`src/rtl/moving_avg_filter_pkg.sv`:
```
// ---------------------------------------------------------------------------
// moving_avg_filter_pkg
// Shared definitions for the moving-average filter slice.
//   state_t    : filter mode (BYPASS, FILL, RUN)
//   SUM_W      : accumulator width for the default parameter set
//   sum_width(): accumulator width for any (DATA_W, LOG2_N) pair; the sum
//                of N samples of DATA_W bits always fits in DATA_W+LOG2_N.
// ---------------------------------------------------------------------------
package moving_avg_filter_pkg;

    localparam int DEFAULT_DATA_W = 8;
    localparam int DEFAULT_LOG2_N = 3;
    localparam int SUM_W          = DEFAULT_DATA_W + DEFAULT_LOG2_N;

    typedef enum logic [1:0] {
        BYPASS = 2'd0,
        FILL   = 2'd1,
        RUN    = 2'd2
    } state_t;

    function automatic int sum_width(input int data_w, input int log2_n);
        return data_w + log2_n;
    endfunction

endpackage

```
`src/rtl/moving_avg_filter_ring.sv`:
```
// ---------------------------------------------------------------------------
// moving_avg_filter_ring (avg_ring_buffer)
// Sample history for the boxcar window: 2^LOG2_N x DATA_W registers.
// Ports:
//   clk, sys_rst_n : clock, async active-low reset (pointer only)
//   we             : write wdata at wr_ptr and advance the pointer
//   clr            : return the pointer to slot 0 (window restart)
//   wdata          : sample to store
//   rd_data        : combinational read of mem[wr_ptr], i.e. the oldest
//                    sample once the window is full
//   wr_ptr         : current write pointer
// Buffer contents are not reset; the filter never reads a slot before it
// has been written since the last restart.
// ---------------------------------------------------------------------------
module moving_avg_filter_ring #(
    parameter int DATA_W = 8,
    parameter int LOG2_N = 3
) (
    input  logic              clk,
    input  logic              sys_rst_n,
    input  logic              we,
    input  logic              clr,
    input  logic [DATA_W-1:0] wdata,
    output logic [DATA_W-1:0] rd_data,
    output logic [LOG2_N-1:0] wr_ptr
);

    localparam int N = 1 << LOG2_N;

    logic [DATA_W-1:0] mem [N];

    always_ff @(posedge clk) begin
        if (we) begin
            mem[wr_ptr] <= wdata;
        end
    end

    // Pointer wraps N-1 -> 0 through natural LOG2_N-bit overflow.
    always_ff @(posedge clk or negedge sys_rst_n) begin
        if (!sys_rst_n) begin
            wr_ptr <= '0;
        end else if (clr) begin
            wr_ptr <= '0;
        end else if (we) begin
            wr_ptr <= wr_ptr + 1'b1;
        end
    end

    assign rd_data = mem[wr_ptr];

endmodule

```
`src/rtl/moving_avg_filter.sv`:
```
// ---------------------------------------------------------------------------
// moving_avg_filter
// Streaming boxcar filter behind the UART command parser (clk_ref domain).
// With filter_enable=1 it outputs the floor average of the last 2^LOG2_N
// samples; during warm-up and with filter_enable=0 samples pass through.
// Ports:
//   clk           : 96 MHz clk_ref
//   sys_rst_n     : asynchronous active-low reset
//   filter_enable : 1 = average, 0 = bypass (level, same clock domain)
//   din_valid/din : sample strobe and sample
//   dout_valid    : din_valid delayed by exactly one cycle
//   dout          : filtered or bypassed sample, held between strobes
//   filter_active : registered, 1 while the FSM is in RUN
// Handshake: din_valid is a one-cycle qualifier per sample, no ready
// signal, no backpressure; every accepted sample yields one dout_valid
// pulse on the following cycle.
// ---------------------------------------------------------------------------
module moving_avg_filter
    import moving_avg_filter_pkg::*;
#(
    parameter int DATA_W = 8,
    parameter int LOG2_N = 3
) (
    input  logic              clk,
    input  logic              sys_rst_n,
    input  logic              filter_enable,
    input  logic              din_valid,
    input  logic [DATA_W-1:0] din,
    output logic              dout_valid,
    output logic [DATA_W-1:0] dout,
    output logic              filter_active
);

    localparam int N     = 1 << LOG2_N;
    localparam int ACC_W = sum_width(DATA_W, LOG2_N);
    localparam logic [LOG2_N:0] LAST_FILL = (LOG2_N + 1)'(N - 1);

    state_t            state_q;
    state_t            state_d;
    logic [ACC_W-1:0]  sum_q;
    logic [LOG2_N:0]   fill_cnt_q;
    logic [LOG2_N-1:0] wr_ptr;
    logic [DATA_W-1:0] oldest;

    logic              filling;
    logic              window_done;
    logic              buf_we;
    logic              buf_clr;
    logic [ACC_W-1:0]  sum_add;
    logic [ACC_W-1:0]  sum_run;

    moving_avg_filter_ring #(
        .DATA_W (DATA_W),
        .LOG2_N (LOG2_N)
    ) u_ring (
        .clk       (clk),
        .sys_rst_n (sys_rst_n),
        .we        (buf_we),
        .clr       (buf_clr),
        .wdata     (din),
        .rd_data   (oldest),
        .wr_ptr    (wr_ptr)
    );

    // Datapath helpers. sum_run adds before subtracting; any transient
    // overflow of sum+din cancels because the final value always fits.
    always_comb begin
        sum_add     = sum_q + ACC_W'(din);
        sum_run     = sum_add - ACC_W'(oldest);
        // A sample taken with enable high in BYPASS is the first FILL sample.
        filling     = filter_enable && (state_q != RUN);
        window_done = filling && din_valid && (fill_cnt_q == LAST_FILL);
        buf_we      = filter_enable && din_valid;
        buf_clr     = !filter_enable;
    end

    always_ff @(posedge clk or negedge sys_rst_n) begin
        if (!sys_rst_n) begin
            state_q <= BYPASS;
        end else begin
            state_q <= state_d;
        end
    end

    always_comb begin
        state_d = state_q;
        if (!filter_enable) begin
            state_d = BYPASS;
        end else begin
            case (state_q)
                BYPASS:  state_d = window_done ? RUN : FILL;
                FILL:    if (window_done) state_d = RUN;
                RUN:     state_d = RUN;
                default: state_d = BYPASS;
            endcase
        end
    end

    always_ff @(posedge clk or negedge sys_rst_n) begin
        if (!sys_rst_n) begin
            sum_q         <= '0;
            fill_cnt_q    <= '0;
            dout          <= '0;
            dout_valid    <= 1'b0;
            filter_active <= 1'b0;
        end else begin
            dout_valid    <= din_valid;
            filter_active <= (state_d == RUN);
            if (!filter_enable) begin
                // Disabling discards all history so a later enable starts empty.
                sum_q      <= '0;
                fill_cnt_q <= '0;
                if (din_valid) begin
                    dout <= din;
                end
            end else if (din_valid) begin
                if (state_q == RUN) begin
                    sum_q <= sum_run;
                    dout  <= DATA_W'(sum_run >> LOG2_N);
                end else begin
                    sum_q      <= sum_add;
                    fill_cnt_q <= fill_cnt_q + 1'b1;
                    // Warm-up passes samples through; no partial averages.
                    dout       <= window_done ? DATA_W'(sum_add >> LOG2_N) : din;
                end
            end
        end
    end

endmodule

```
`config.mk`:
```
export PLATFORM = asap7
export DESIGN_NAME = moving_avg_filter
export DESIGN_NICKNAME = d
export VERILOG_FILES = /design/src/rtl/moving_avg_filter_pkg.sv /design/src/rtl/moving_avg_filter_ring.sv /design/src/rtl/moving_avg_filter.sv
export SDC_FILE = /design/constraint.sdc
export NUM_CORES = 1
export LEC_CHECK = 0
export ABC_CLOCK_PERIOD_IN_PS = 900
export BUFFER_PORTS_ARGS = -buffer_cell BUFx2_ASAP7_75t_R
export CAP_MARGIN = 20
export CORE_ASPECT_RATIO = 0.9
export CORE_UTILIZATION = 62
export CORNER = TC
export CTS_BUF_LIST = BUFx8_ASAP7_75t_R BUFx16f_ASAP7_75t_R
export DETAILED_ROUTE_END_ITERATION = 8
export PLACE_DENSITY = 0.82
export SLEW_MARGIN = 20
export SYNTH_ARGS = -nofsm -noshare
export SYNTH_HDL_FRONTEND = slang
export SYNTH_SLANG_ARGS = --single-unit
export TNS_END_PERCENT = 20
```
`constraint.sdc`:
```
# times in ps, capacitances in fF
create_clock -name clk -period 900 [get_ports clk]
set_clock_uncertainty 15 [all_clocks]
set_input_delay 90 -clock clk [delete_from_list [all_inputs] [get_ports clk]]
set_output_delay 90 -clock clk [all_outputs]
set_load 1 [all_outputs]
```
==> run metrics, run 1 <==
die area=187.1 µm²; Avg Vias per Cell=7.986; Area contributors post-synth=DFFHQNx1, DFFASRHQNx1, AO21x1; WL/cell=2.231 µm; count of pins over their slew limit=0; H-tree Lvls=3; relative slew slack=53.03%; routability cong.=0.5970; highest cell delay on the worst timing path=109 ps; port buffer count=21; mean post-synth cell area=0.1277 µm²; Clock Latency Late Sink=56 ps; status=complete, no violations; Pleak=66.77 nW; first-pass GRT wire length=2.701 mm; CP bufs+invs=2; number of fill cells=705; max frequency=1559 MHz; reg-to-reg setup timing slack=259 ps; cell taking the most area after synthesis=DFFHQNx1; CP endpoint kind=flop; Die Ht=13.08 µm; power density cells=4378 nW/µm²; largest net degree at the start of global routing=35; # setup viols final=0; CTS resizes=0; final worst-path cycle share=71.27%; worst path cell trace=INVx1 > OA211x2 > OR3x1 > OA21x2 > OA21x2 > FAx1 > INVx1 > OA31x2 > OR5x1 > AND5x1 > OA33x2 > OA211x2 > XNOR2x1 > OA211x2; most frequent cells in the layout=AO21x1, NOR2x1, DFFHQNx1; n_diodes=0; post-synthesis async set-or-reset flop share=31.18%; Residual DRC=0; cell mode on critical path=OA211x2; Detail Placement HPWL=1.182 mm; Min Clock Period, post-route=641.4 ps; worst min path class=in2async; RSZ-0062 raised after global routing=false; prevailing post-synth register cell=DFFHQNx1; wire length on M4=226 µm; cts bufs inserted=9; worst r2r src=u_ring.wr_ptr[1]$_DFFE_PN0P_; non-filler cells, final=762; Core Area=132.4 µm²; mapped cell area=84.54 µm²; clk buf depth=2; register area share after synthesis=35.08%; setup TNS=0 ps; max layer used=M5; wire length on M3=791 µm; Yosys reg bits=93; Nets=692; vias in the first global route=5361; IO Count=22; Worst EP required=934 ps; Final Hold Fails=0; post-synth cell types=45; crit start category=flop; Worst path top cell family by delay=compound AO/OA/AOI/OAI gates; First-pass DRT Iterations=4; Yosys warnings=1; CTS tree=done; Setup Fix Bufs, Post-CTS=0; Syn Inst Count=662; Worst-Margin Slew=150.3 ps; Die W=14.31 µm; Final ANT Viol Nets=0; Setup Crit Path Kind=reg2reg; main combinational cell family by area after synthesis=compound AO/OA/AOI/OAI gates; xor and xnor area share after synthesis=4.760%; num rows=40; Initial Utilization=63.85%; Simple-Gate Fraction of Synth Area=23.30%; CTS Root Cell=BUFx8; area share of the largest cell type after synthesis=22.08%; CTS clk-pin slew, worst paths=20 ps; # hold bufs at CTS=0; Post-Place Cells=746; Total GRT Usage=11.35%; most common cell after layout, fill and taps aside=AO21x1; Arr. time, crit path=676 ps; crit path launch=u_ring.wr_ptr[1]$_DFFE_PN0P_; Initial DRC Count=166; total power=0.3871 mW; peak supply drop=1.312 mV; Sink Count=93; worst-path maximum fanout=17; CP max-delay cell=DFFASRHQNx1; WL M2=644 µm; adder-cell share of the synthesized area=1.190%; compound-cell area share of the yosys netlist=28.15%; Area Overhead vs Synth=4.588%; via count=6085; max-cap violations=0; worst r2r path cells=14; GRT Residual Overflow=0; final wirelength=1.700 mm; layout cell share with drive strength beyond 1=27.42%; worst reg2reg endpoint=sum_q[9]$_DFFE_PN0P_
## layer usage
metal	track usage, %	vias to the layer above
M7	0	-
M6	0	0
M5	2.598	0
M4	2.633	44
M3	21.76	459
M2	28.43	3305
M1	-	2277
## sequential cells by signal, indices dropped and copies added (netlist names)
register and flops:
filter_active 1, u_ring.wr_ptr 3, state_q 1, dout 8
u_ring.mem 64, fill_cnt_q 4, dout_valid 1, sum_q 11
## final cells by class
type / instances / area (µm²) / area share, %
clock buffer: 10 / 1.750 / 1.979
sequential: 93 / 29.66 / 33.54
tap: 80 / 2.333 / 2.639
multi-input combinational: 461 / 48.52 / 54.88
tie: 29 / 1.268 / 1.435
inverter: 59 / 2.624 / 2.968
timing repair buffer: 24 / 1.793 / 2.028
clock inverter: 6 / 0.4666 / 0.5277
## stage by stage
step,worst slack (ps),hold slack [ps],area [µm²],utilization (%)
after floorplan,238.3,48.64,85.76,-
after detailed placement,269.6,51.36,86.20,65.11
after global placement,277.8,50.31,86.20,65.11
after global routing,243.5,40.17,88.41,66.78
final,258.6,37.64,88.41,66.78
after CTS,265.0,39.41,88.41,66.78
## where the power goes
group	internal (mW)	switching (mW)	total [mW]	leakage [nW]
logic	0.0751	0.0670	0.142	45.0
registers	0.144	0.0161	0.160	18.9
clock network	0.0406	0.0444	0.0850	2.90
total	0.260	0.127	0.387	66.8
## synthesized netlist by cell type (4+ instances only)
master	count
DFFASRHQNx1	29
OR3x1	24
OA21x2	25
AOI211x1	5
NOR2x1	64
AND3x1	23
AO21x1	86
AO221x1	9
OA211x2	40
NAND2x1	58
BUFx2	43
AO32x1	4
OR2x2	8
AND4x1	7
INVx1	56
OAI21x1	8
DFFHQNx1	64
AOI21x1	8
AND2x2	27
OA31x2	5
XNOR2x2	22
## cells by family (layout without fill, tap and decap cells)
family,count (synthesis),in the layout
other,1,29
adder cells (fa/ha/maj),6,6
buffers and inverters,107,99
AO/OA/AOI/OAI,210,210
flip-flops,93,93
XOR/XNOR,25,25
AND/OR/NAND/NOR,220,220
## worst register-to-register path, stage by stage, from the launching register on
cell,delay [ps]
DFFASRHQNx1,109
INVx1,65
OA211x2,65
OR3x1,29
OA21x2,19
OA21x2,20
FAx1,20
INVx1,23
OA31x2,34
OR5x1,59
AND5x1,35
OA33x2,39
OA211x2,46
XNOR2x1,25
OA211x2,32
## worst max-delay path by stage
stage | to | slack, ps | depth (start not counted)
floorplan | sum_q[9]$_DFFE_PN0P_ | 238 | 19
global placement | sum_q[10]$_DFFE_PN0P_ | 278 | 14
detailed placement | sum_q[9]$_DFFE_PN0P_ | 270 | 14
CTS | sum_q[9]$_DFFE_PN0P_ | 265 | 14
global route | sum_q[9]$_DFFE_PN0P_ | 244 | 14
finish | sum_q[9]$_DFFE_PN0P_ | 259 | 14
Note: power is estimated with default switching activity, not from simulation.
==> inputs of run 2 (changes only) <==
--- a/config.mk
+++ b/config.mk
@@ -5,7 +5,7 @@
 export SDC_FILE = /design/constraint.sdc
 export NUM_CORES = 1
 export LEC_CHECK = 0
-export ABC_CLOCK_PERIOD_IN_PS = 900
+export ABC_CLOCK_PERIOD_IN_PS = 600
 export BUFFER_PORTS_ARGS = -buffer_cell BUFx2_ASAP7_75t_R
 export CAP_MARGIN = 20
 export CORE_ASPECT_RATIO = 0.9
==> constraint.sdc (replaced) <==
# times in ps, capacitances in fF
create_clock -name clk -period 600 [get_ports clk]
set_clock_uncertainty 15 [all_clocks]
set_input_delay 60 -clock clk [delete_from_list [all_inputs] [get_ports clk]]
set_output_delay 60 -clock clk [all_outputs]
set_load 1 [all_outputs]
==> run 2 against run 1 <==
  * Register-to-register slack lost 230 ps
  * Sequential cell count unchanged
  * First-iteration DRC count increased by 8.4%
  * Cell area grew 0.79%
  * Critical path depth shrank 2
  * Die area unchanged
  * Wire length decreased by 1.0%
  * Clock power rose by 48%
  * Global-route usage is essentially flat
  * Worst hold slack worse by 30 ps
  * Power rose by 50%
  * Critical path type unchanged
  * Largest power group unchanged
==> run metrics, run 2 (synthesis gave the netlist of run 1 again) <==
status=complete, no violations; NetSw=0.1932 mW (+52%); final wirelength=1.683 mm (-1.0%); reg-to-reg setup timing slack=26 ps (-232 ps); hold slack=7.529 ps (-30.11 ps); most frequent cells in the layout=AO21x1, NOR2x1, DFFHQNx1; count of pins over their slew limit=0 (unchanged); wire length on M4=253 µm (+12%); Die Ht=13.08 µm (unchanged); layout cell share with drive strength beyond 1=28.30% (+0.88 points); WL/cell=2.189 µm (-1.9%); relative slew slack=52.35% (-0.67 points); Clock Latency Late Sink=56 ps (about the same); vias in the first global route=5411 (+0.93%); RSZ-0062 raised after global routing=false; Final Hold Fails=0 (unchanged); Pleak=67.94 nW (+1.7%); Post-Place Cells=753 (+0.94%); Final ANT Viol Nets=0 (unchanged); CTS clk-pin slew, worst paths=19 ps (about the same); Nets=699 (+1.0%); clk buf depth=2 (unchanged); first-pass GRT wire length=2.728 mm (+1.0%); # setup viols final=0 (unchanged); wire length on M3=778 µm (-1.6%); worst r2r path cells=12 (-2); crit start category=flop; CP endpoint kind=flop; GRT Residual Overflow=0 (unchanged); total power=0.5800 mW (+50%); Sw Ratio=33.32% (+0.38 points); Arr. time, crit path=609 ps (-67 ps); Sequential Power Share=41.1% (-0.2 points); max frequency=1743 MHz (+12%); First-pass DRT Iterations=4 (unchanged); max FFs per register=64 (unchanged); peak supply drop=2.733 mV (+110%); worst min path class=in2async; Core Area=132.4 µm² (unchanged); Comb power frac=37.1% (+0.4 points); via count=6010 (-1.2%); largest net degree at the start of global routing=49 (+40%); # hold bufs at CTS=0 (unchanged); Die W=14.31 µm (unchanged); Worst-Margin Slew=152.5 ps (+2.154 ps); CTS tree=done; clock group share of total power=21.8% (-0.2 points); Min Clock Period, post-route=573.8 ps (-67.57 ps); Detail Placement HPWL=1.172 mm (-0.89%); worst-path maximum fanout=5 (-12); num rows=40 (unchanged); port buffer count=21 (unchanged); routability cong.=0.5869 (-1.7%); Setup Fix Bufs, Post-CTS=0 (unchanged); die area=187.1 µm² (unchanged); Largest Register=u_ring.mem; Avg Vias per Cell=7.815 (-2.1%); P_int=0.3867 mW (+49%); CTS resizes=0 (unchanged); setup TNS=0 ps (unchanged); Initial DRC Count=180 (+8.4%); non-filler cells, final=769 (+0.92%); CTS Root Cell=BUFx8; most common cell after layout, fill and taps aside=AO21x1; Area Overhead vs Synth=5.416%; IO Count=22 (unchanged); number of fill cells=718 (+1.8%); cts bufs inserted=9 (unchanged); WL M2=618 µm (-4.0%); H-tree Lvls=3 (unchanged); final worst-path cycle share=95.64% (+24 points); Regs by FF count=u_ring.mem x64, sum_q x11, dout x8; Residual DRC=0 (unchanged); Total GRT Usage=11.39% (+0.037 points); Setup Crit Path Kind=reg2reg; Worst EP required=635 ps (-299 ps); Initial Utilization=63.85% (unchanged); max-cap violations=0 (unchanged); power density cells=6508 nW/µm² (+49%); n_diodes=0 (unchanged); Sink Count=93 (unchanged)
==> run 2: power by group through the flow <==
stage	logic, mW	clock network [mW]	registers, mW
floorplan	0.196	0	0.241
global placement	0.211	0	0.244
detailed placement	0.213	0	0.244
CTS	0.214	0.128	0.239
global route	0.225	0.132	0.240
finish	0.215	0.126	0.238
==> run 2: stage by stage <==
stage	util, %	setup slack (ps)	instance area [µm²]
finish	67.31	26.17	89.11
CTS	67.31	31.07	89.11
global route	67.31	7.149	89.11
floorplan	-	3.811	86.05
detailed placement	65.66	36.03	86.93
global placement	65.66	48.41	86.93
==> run 2: path summary, 6_finish.rpt <==
kind                                            start                          to
hold / removal                              sys_rst_n   fill_cnt_q[1]$_DFFE_PN0P_
max in group asynchronous                   sys_rst_n        sum_q[0]$_DFFE_PN0P_
setup / recovery                 sum_q[0]$_DFFE_PN0P_       sum_q[10]$_DFFE_PN0P_
setup reg to reg                 sum_q[0]$_DFFE_PN0P_       sum_q[10]$_DFFE_PN0P_
hold reg to reg            u_ring.mem[3][7]$_DFFE_PP_  u_ring.mem[3][7]$_DFFE_PP_
min in group clk                            din_valid        dout_valid$_DFF_PN0_
==> run 2: area by class of cell <==
type / count / area (µm²) / share of cell area (%)
Clock inverter: 7 / 0.6124 / 0.6872
Inverter: 59 / 2.624 / 2.945
Tie cell: 29 / 1.268 / 1.423
Timing Repair Buffer: 31 / 2.522 / 2.830
Sequential cell: 93 / 29.66 / 33.28
Multi-Input combinational cell: 461 / 48.52 / 54.45
Tap cell: 80 / 2.333 / 2.618
Clock buffer: 9 / 1.575 / 1.767
==> run 2: layer usage <==
layer | GRT usage (%) | part of all wire [%]
M7 | 0 | 0
M6 | 0 | 0
M5 | 2.347 | 1.9
M4 | 3.553 | 15
M3 | 21.93 | 46
M2 | 27.83 | 37
==> run 2: critical path: stages (launching register included) <==
cell and delay, ps:
DFFASRHQNx1 75, INVx1 24, AND2x2 30, FAx1 90, FAx1 42, INVx1 23, OA31x2 34, OR5x1 54
AND5x1 35, OA33x2 39, OA211x2 48, AND5x1 29, OR3x1 27
==> inputs of run 3 (changes only) <==
--- a/config.mk
+++ b/config.mk
@@ -12,8 +12,10 @@
 export CORE_UTILIZATION = 62
 export CORNER = TC
 export CTS_BUF_LIST = BUFx8_ASAP7_75t_R BUFx16f_ASAP7_75t_R
+export CTS_CLUSTER_DIAMETER = 5
 export DETAILED_ROUTE_END_ITERATION = 8
 export PLACE_DENSITY = 0.82
+export SETUP_SLACK_MARGIN = 30.0
 export SLEW_MARGIN = 20
 export SYNTH_ARGS = -nofsm -noshare
 export SYNTH_HDL_FRONTEND = slang
==> run 3 against run 2 <==
  * Final cell count rose by 0.13%
  * Critical path depth rose by 2
  * Sequential share of layout area decreased by 0.23 points
  * Sequential power about the same
  * Wire length grew 1.7%
  * Utilization is 0.46 points higher
  * Fmax grew 2.6%
  * Cell area increased by 0.69%
  * Non-clock buffer count is 1 higher
  * Register-to-register slack improved by 14 ps
  * Critical endpoint is now sum_q[9]$_DFFE_PN0P_
==> run metrics, run 3 (synthesis gave the netlist of run 1 again) <==
H-tree Lvls=3 (unchanged); clk buf depth=2 (unchanged); layout cell share with drive strength beyond 1=28.55% (+0.25 points); CTS Root Cell=BUFx8; CP endpoint kind=flop; worst min path class=in2async; Nets=700 (+0.14%); hold slack=6.265 ps (-1.264 ps); # setup viols final=0 (unchanged); Initial DRC Count=139 (-23%); max-cap violations=0 (unchanged); vias in the first global route=5376 (-0.65%); relative slew slack=53.05% (+0.70 points); n_diodes=0 (unchanged); CP max-delay cell=DFFASRHQNx1; Largest Register=u_ring.mem; Pleak=68.61 nW (+0.99%); highest cell delay on the worst timing path=61 ps (-29 ps); WL/cell=2.222 µm (+1.5%); num rows=40 (unchanged); RSZ-0062 raised after global routing=false; IO Count=22 (unchanged); Final Hold Fails=0 (unchanged); First-pass DRT Iterations=4 (unchanged); Die W=14.31 µm (unchanged); via count=6076 (+1.1%); crit start category=flop; Residual DRC=0 (unchanged); largest net degree at the start of global routing=34 (-31%); cts bufs inserted=9 (unchanged); Arr. time, crit path=596 ps (-13 ps); Final ANT Viol Nets=0 (unchanged); max FFs per register=64 (unchanged); routing usage on M3=22.54% (+0.61 points); Min Clock Period, post-route=559.5 ps (-14.32 ps); die area=187.1 µm² (unchanged); power density cells=6668 nW/µm² (+2.4%); Setup Crit Path Kind=reg2reg; final worst-path cycle share=93.25% (-2.4 points); Worst-Margin Slew=150.2 ps (-2.236 ps); Worst path top cell family by delay=compound AO/OA/AOI/OAI gates; most common cell after layout, fill and taps aside=AO21x1; M4 Track Usage GR=3.009% (-0.54 points); max frequency=1787 MHz (+2.6%); peak supply drop=2.493 mV (-8.8%); Sink Count=93 (unchanged); CTS tree=done; count of pins over their slew limit=0 (unchanged); cell mode on critical path=OA211x2; port buffer count=21 (unchanged); most frequent cells in the layout=AO21x1, NOR2x1, DFFHQNx1; routability cong.=0.5972 (+1.8%); Area Overhead vs Synth=6.140%; M2 usage=27.12% (-0.71 points); GR peak layer=M2; worst-path maximum fanout=14 (+9); worst path cell trace=INVx1 > OA211x2 > OR3x1 > OA21x2 > OA21x2 > FAx1 > INVx1 > OA31x2 > OR5x1 > AND5x1 > OA33x2 > OA211x2 > XNOR2x1 > OA211x2; setup TNS=0 ps (unchanged); Clock Latency Late Sink=57 ps (about the same); Worst EP required=636 ps (about the same); Die Ht=13.08 µm (unchanged); Avg Vias per Cell=7.891 (+0.97%); Detail Placement HPWL=1.191 mm (+1.6%); GRT Residual Overflow=0 (unchanged); final wirelength=1.711 mm (+1.7%); Initial Utilization=63.85% (unchanged); first-pass GRT wire length=2.692 mm (-1.3%); Total GRT Usage=11.31% (-0.077 points); Core Area=132.4 µm² (unchanged); Regs by FF count=u_ring.mem x64, sum_q x11, dout x8; CTS clk-pin slew, worst paths=19 ps (about the same); CP bufs+invs=2 (unchanged); status=complete, no violations
run 3: cell count changes in the layout (fill, tap and decap cells not counted):
cell	before	now
INVx5	3	1
BUFx10	1	0
BUFx16f	0	1
BUFx3	9	10
BUFx6f	0	1
BUFx8	9	10
CKINVDCx5p33	0	1
INVx1	56	55
INVx2	5	4
INVx3	1	2
run 3: layout make-up:
class	count	area (µm²)
sequential	93	29.66
tie	29	1.268
timing repair buffer	32	2.552
fill	666	42.66
tap	80	2.333
multi-input combinational	461	48.52
clock buffer	11	2.070
clock inverter	5	0.6853
inverter	59	2.639
run 3: final timing paths:
kind	to	slack [ps]	from	cells past startpoint
max	sum_q[9]$_DFFE_PN0P_	40	u_ring.wr_ptr[1]$_DFFE_PN0P_	14
min	sum_q[5]$_DFFE_PN0P_	6	sys_rst_n	1
max reg2reg	sum_q[9]$_DFFE_PN0P_	40	u_ring.wr_ptr[1]$_DFFE_PN0P_	14
min reg2reg	u_ring.mem[3][5]$_DFFE_PP_	52	u_ring.mem[3][5]$_DFFE_PP_	2
max in group asynchronous	fill_cnt_q[3]$_DFFE_PN0P_	529	sys_rst_n	1
min in group clk	dout_valid$_DFF_PN0_	28	din_valid	1
run 3: metrics by stage:
step / power [mW] / util (%) / instance area [µm²] / setup WS (ps) / instances
finish: 0.5983 / 67.78 / 89.73 / 40.49 / 770
global route: 0.6135 / 67.78 / 89.73 / 31.10 / 770
CTS: 0.5971 / 67.70 / 89.62 / 33.99 / 769
detailed placement: 0.4576 / 65.62 / 86.87 / 41.25 / 753
global placement: 0.4547 / 65.62 / 86.87 / 50.87 / 753
floorplan: 0.4395 / - / 86.63 / 20.30 / 690
run 3: timing repair:
action	4_1_cts	5_1_grt
hold buffers	0	0
endpoints found under the setup margin	0	3
resized for setup	0	1
setup buffers	0	1
run 3: power breakdown:
group	leakage (nW)	internal, mW	total, mW	switching, mW
combinational	46.2	0.114	0.216	0.102
sequential	18.9	0.215	0.240	0.0241
clock	3.48	0.0727	0.143	0.0701
run 3: metal layers:
layer | wire length [µm] | vias up
M7 | 0 | -
M6 | 0 | 0
M5 | 25 | 0
M4 | 207 | 23
M3 | 832 | 420
M2 | 646 | 3342
M1 | - | 2291
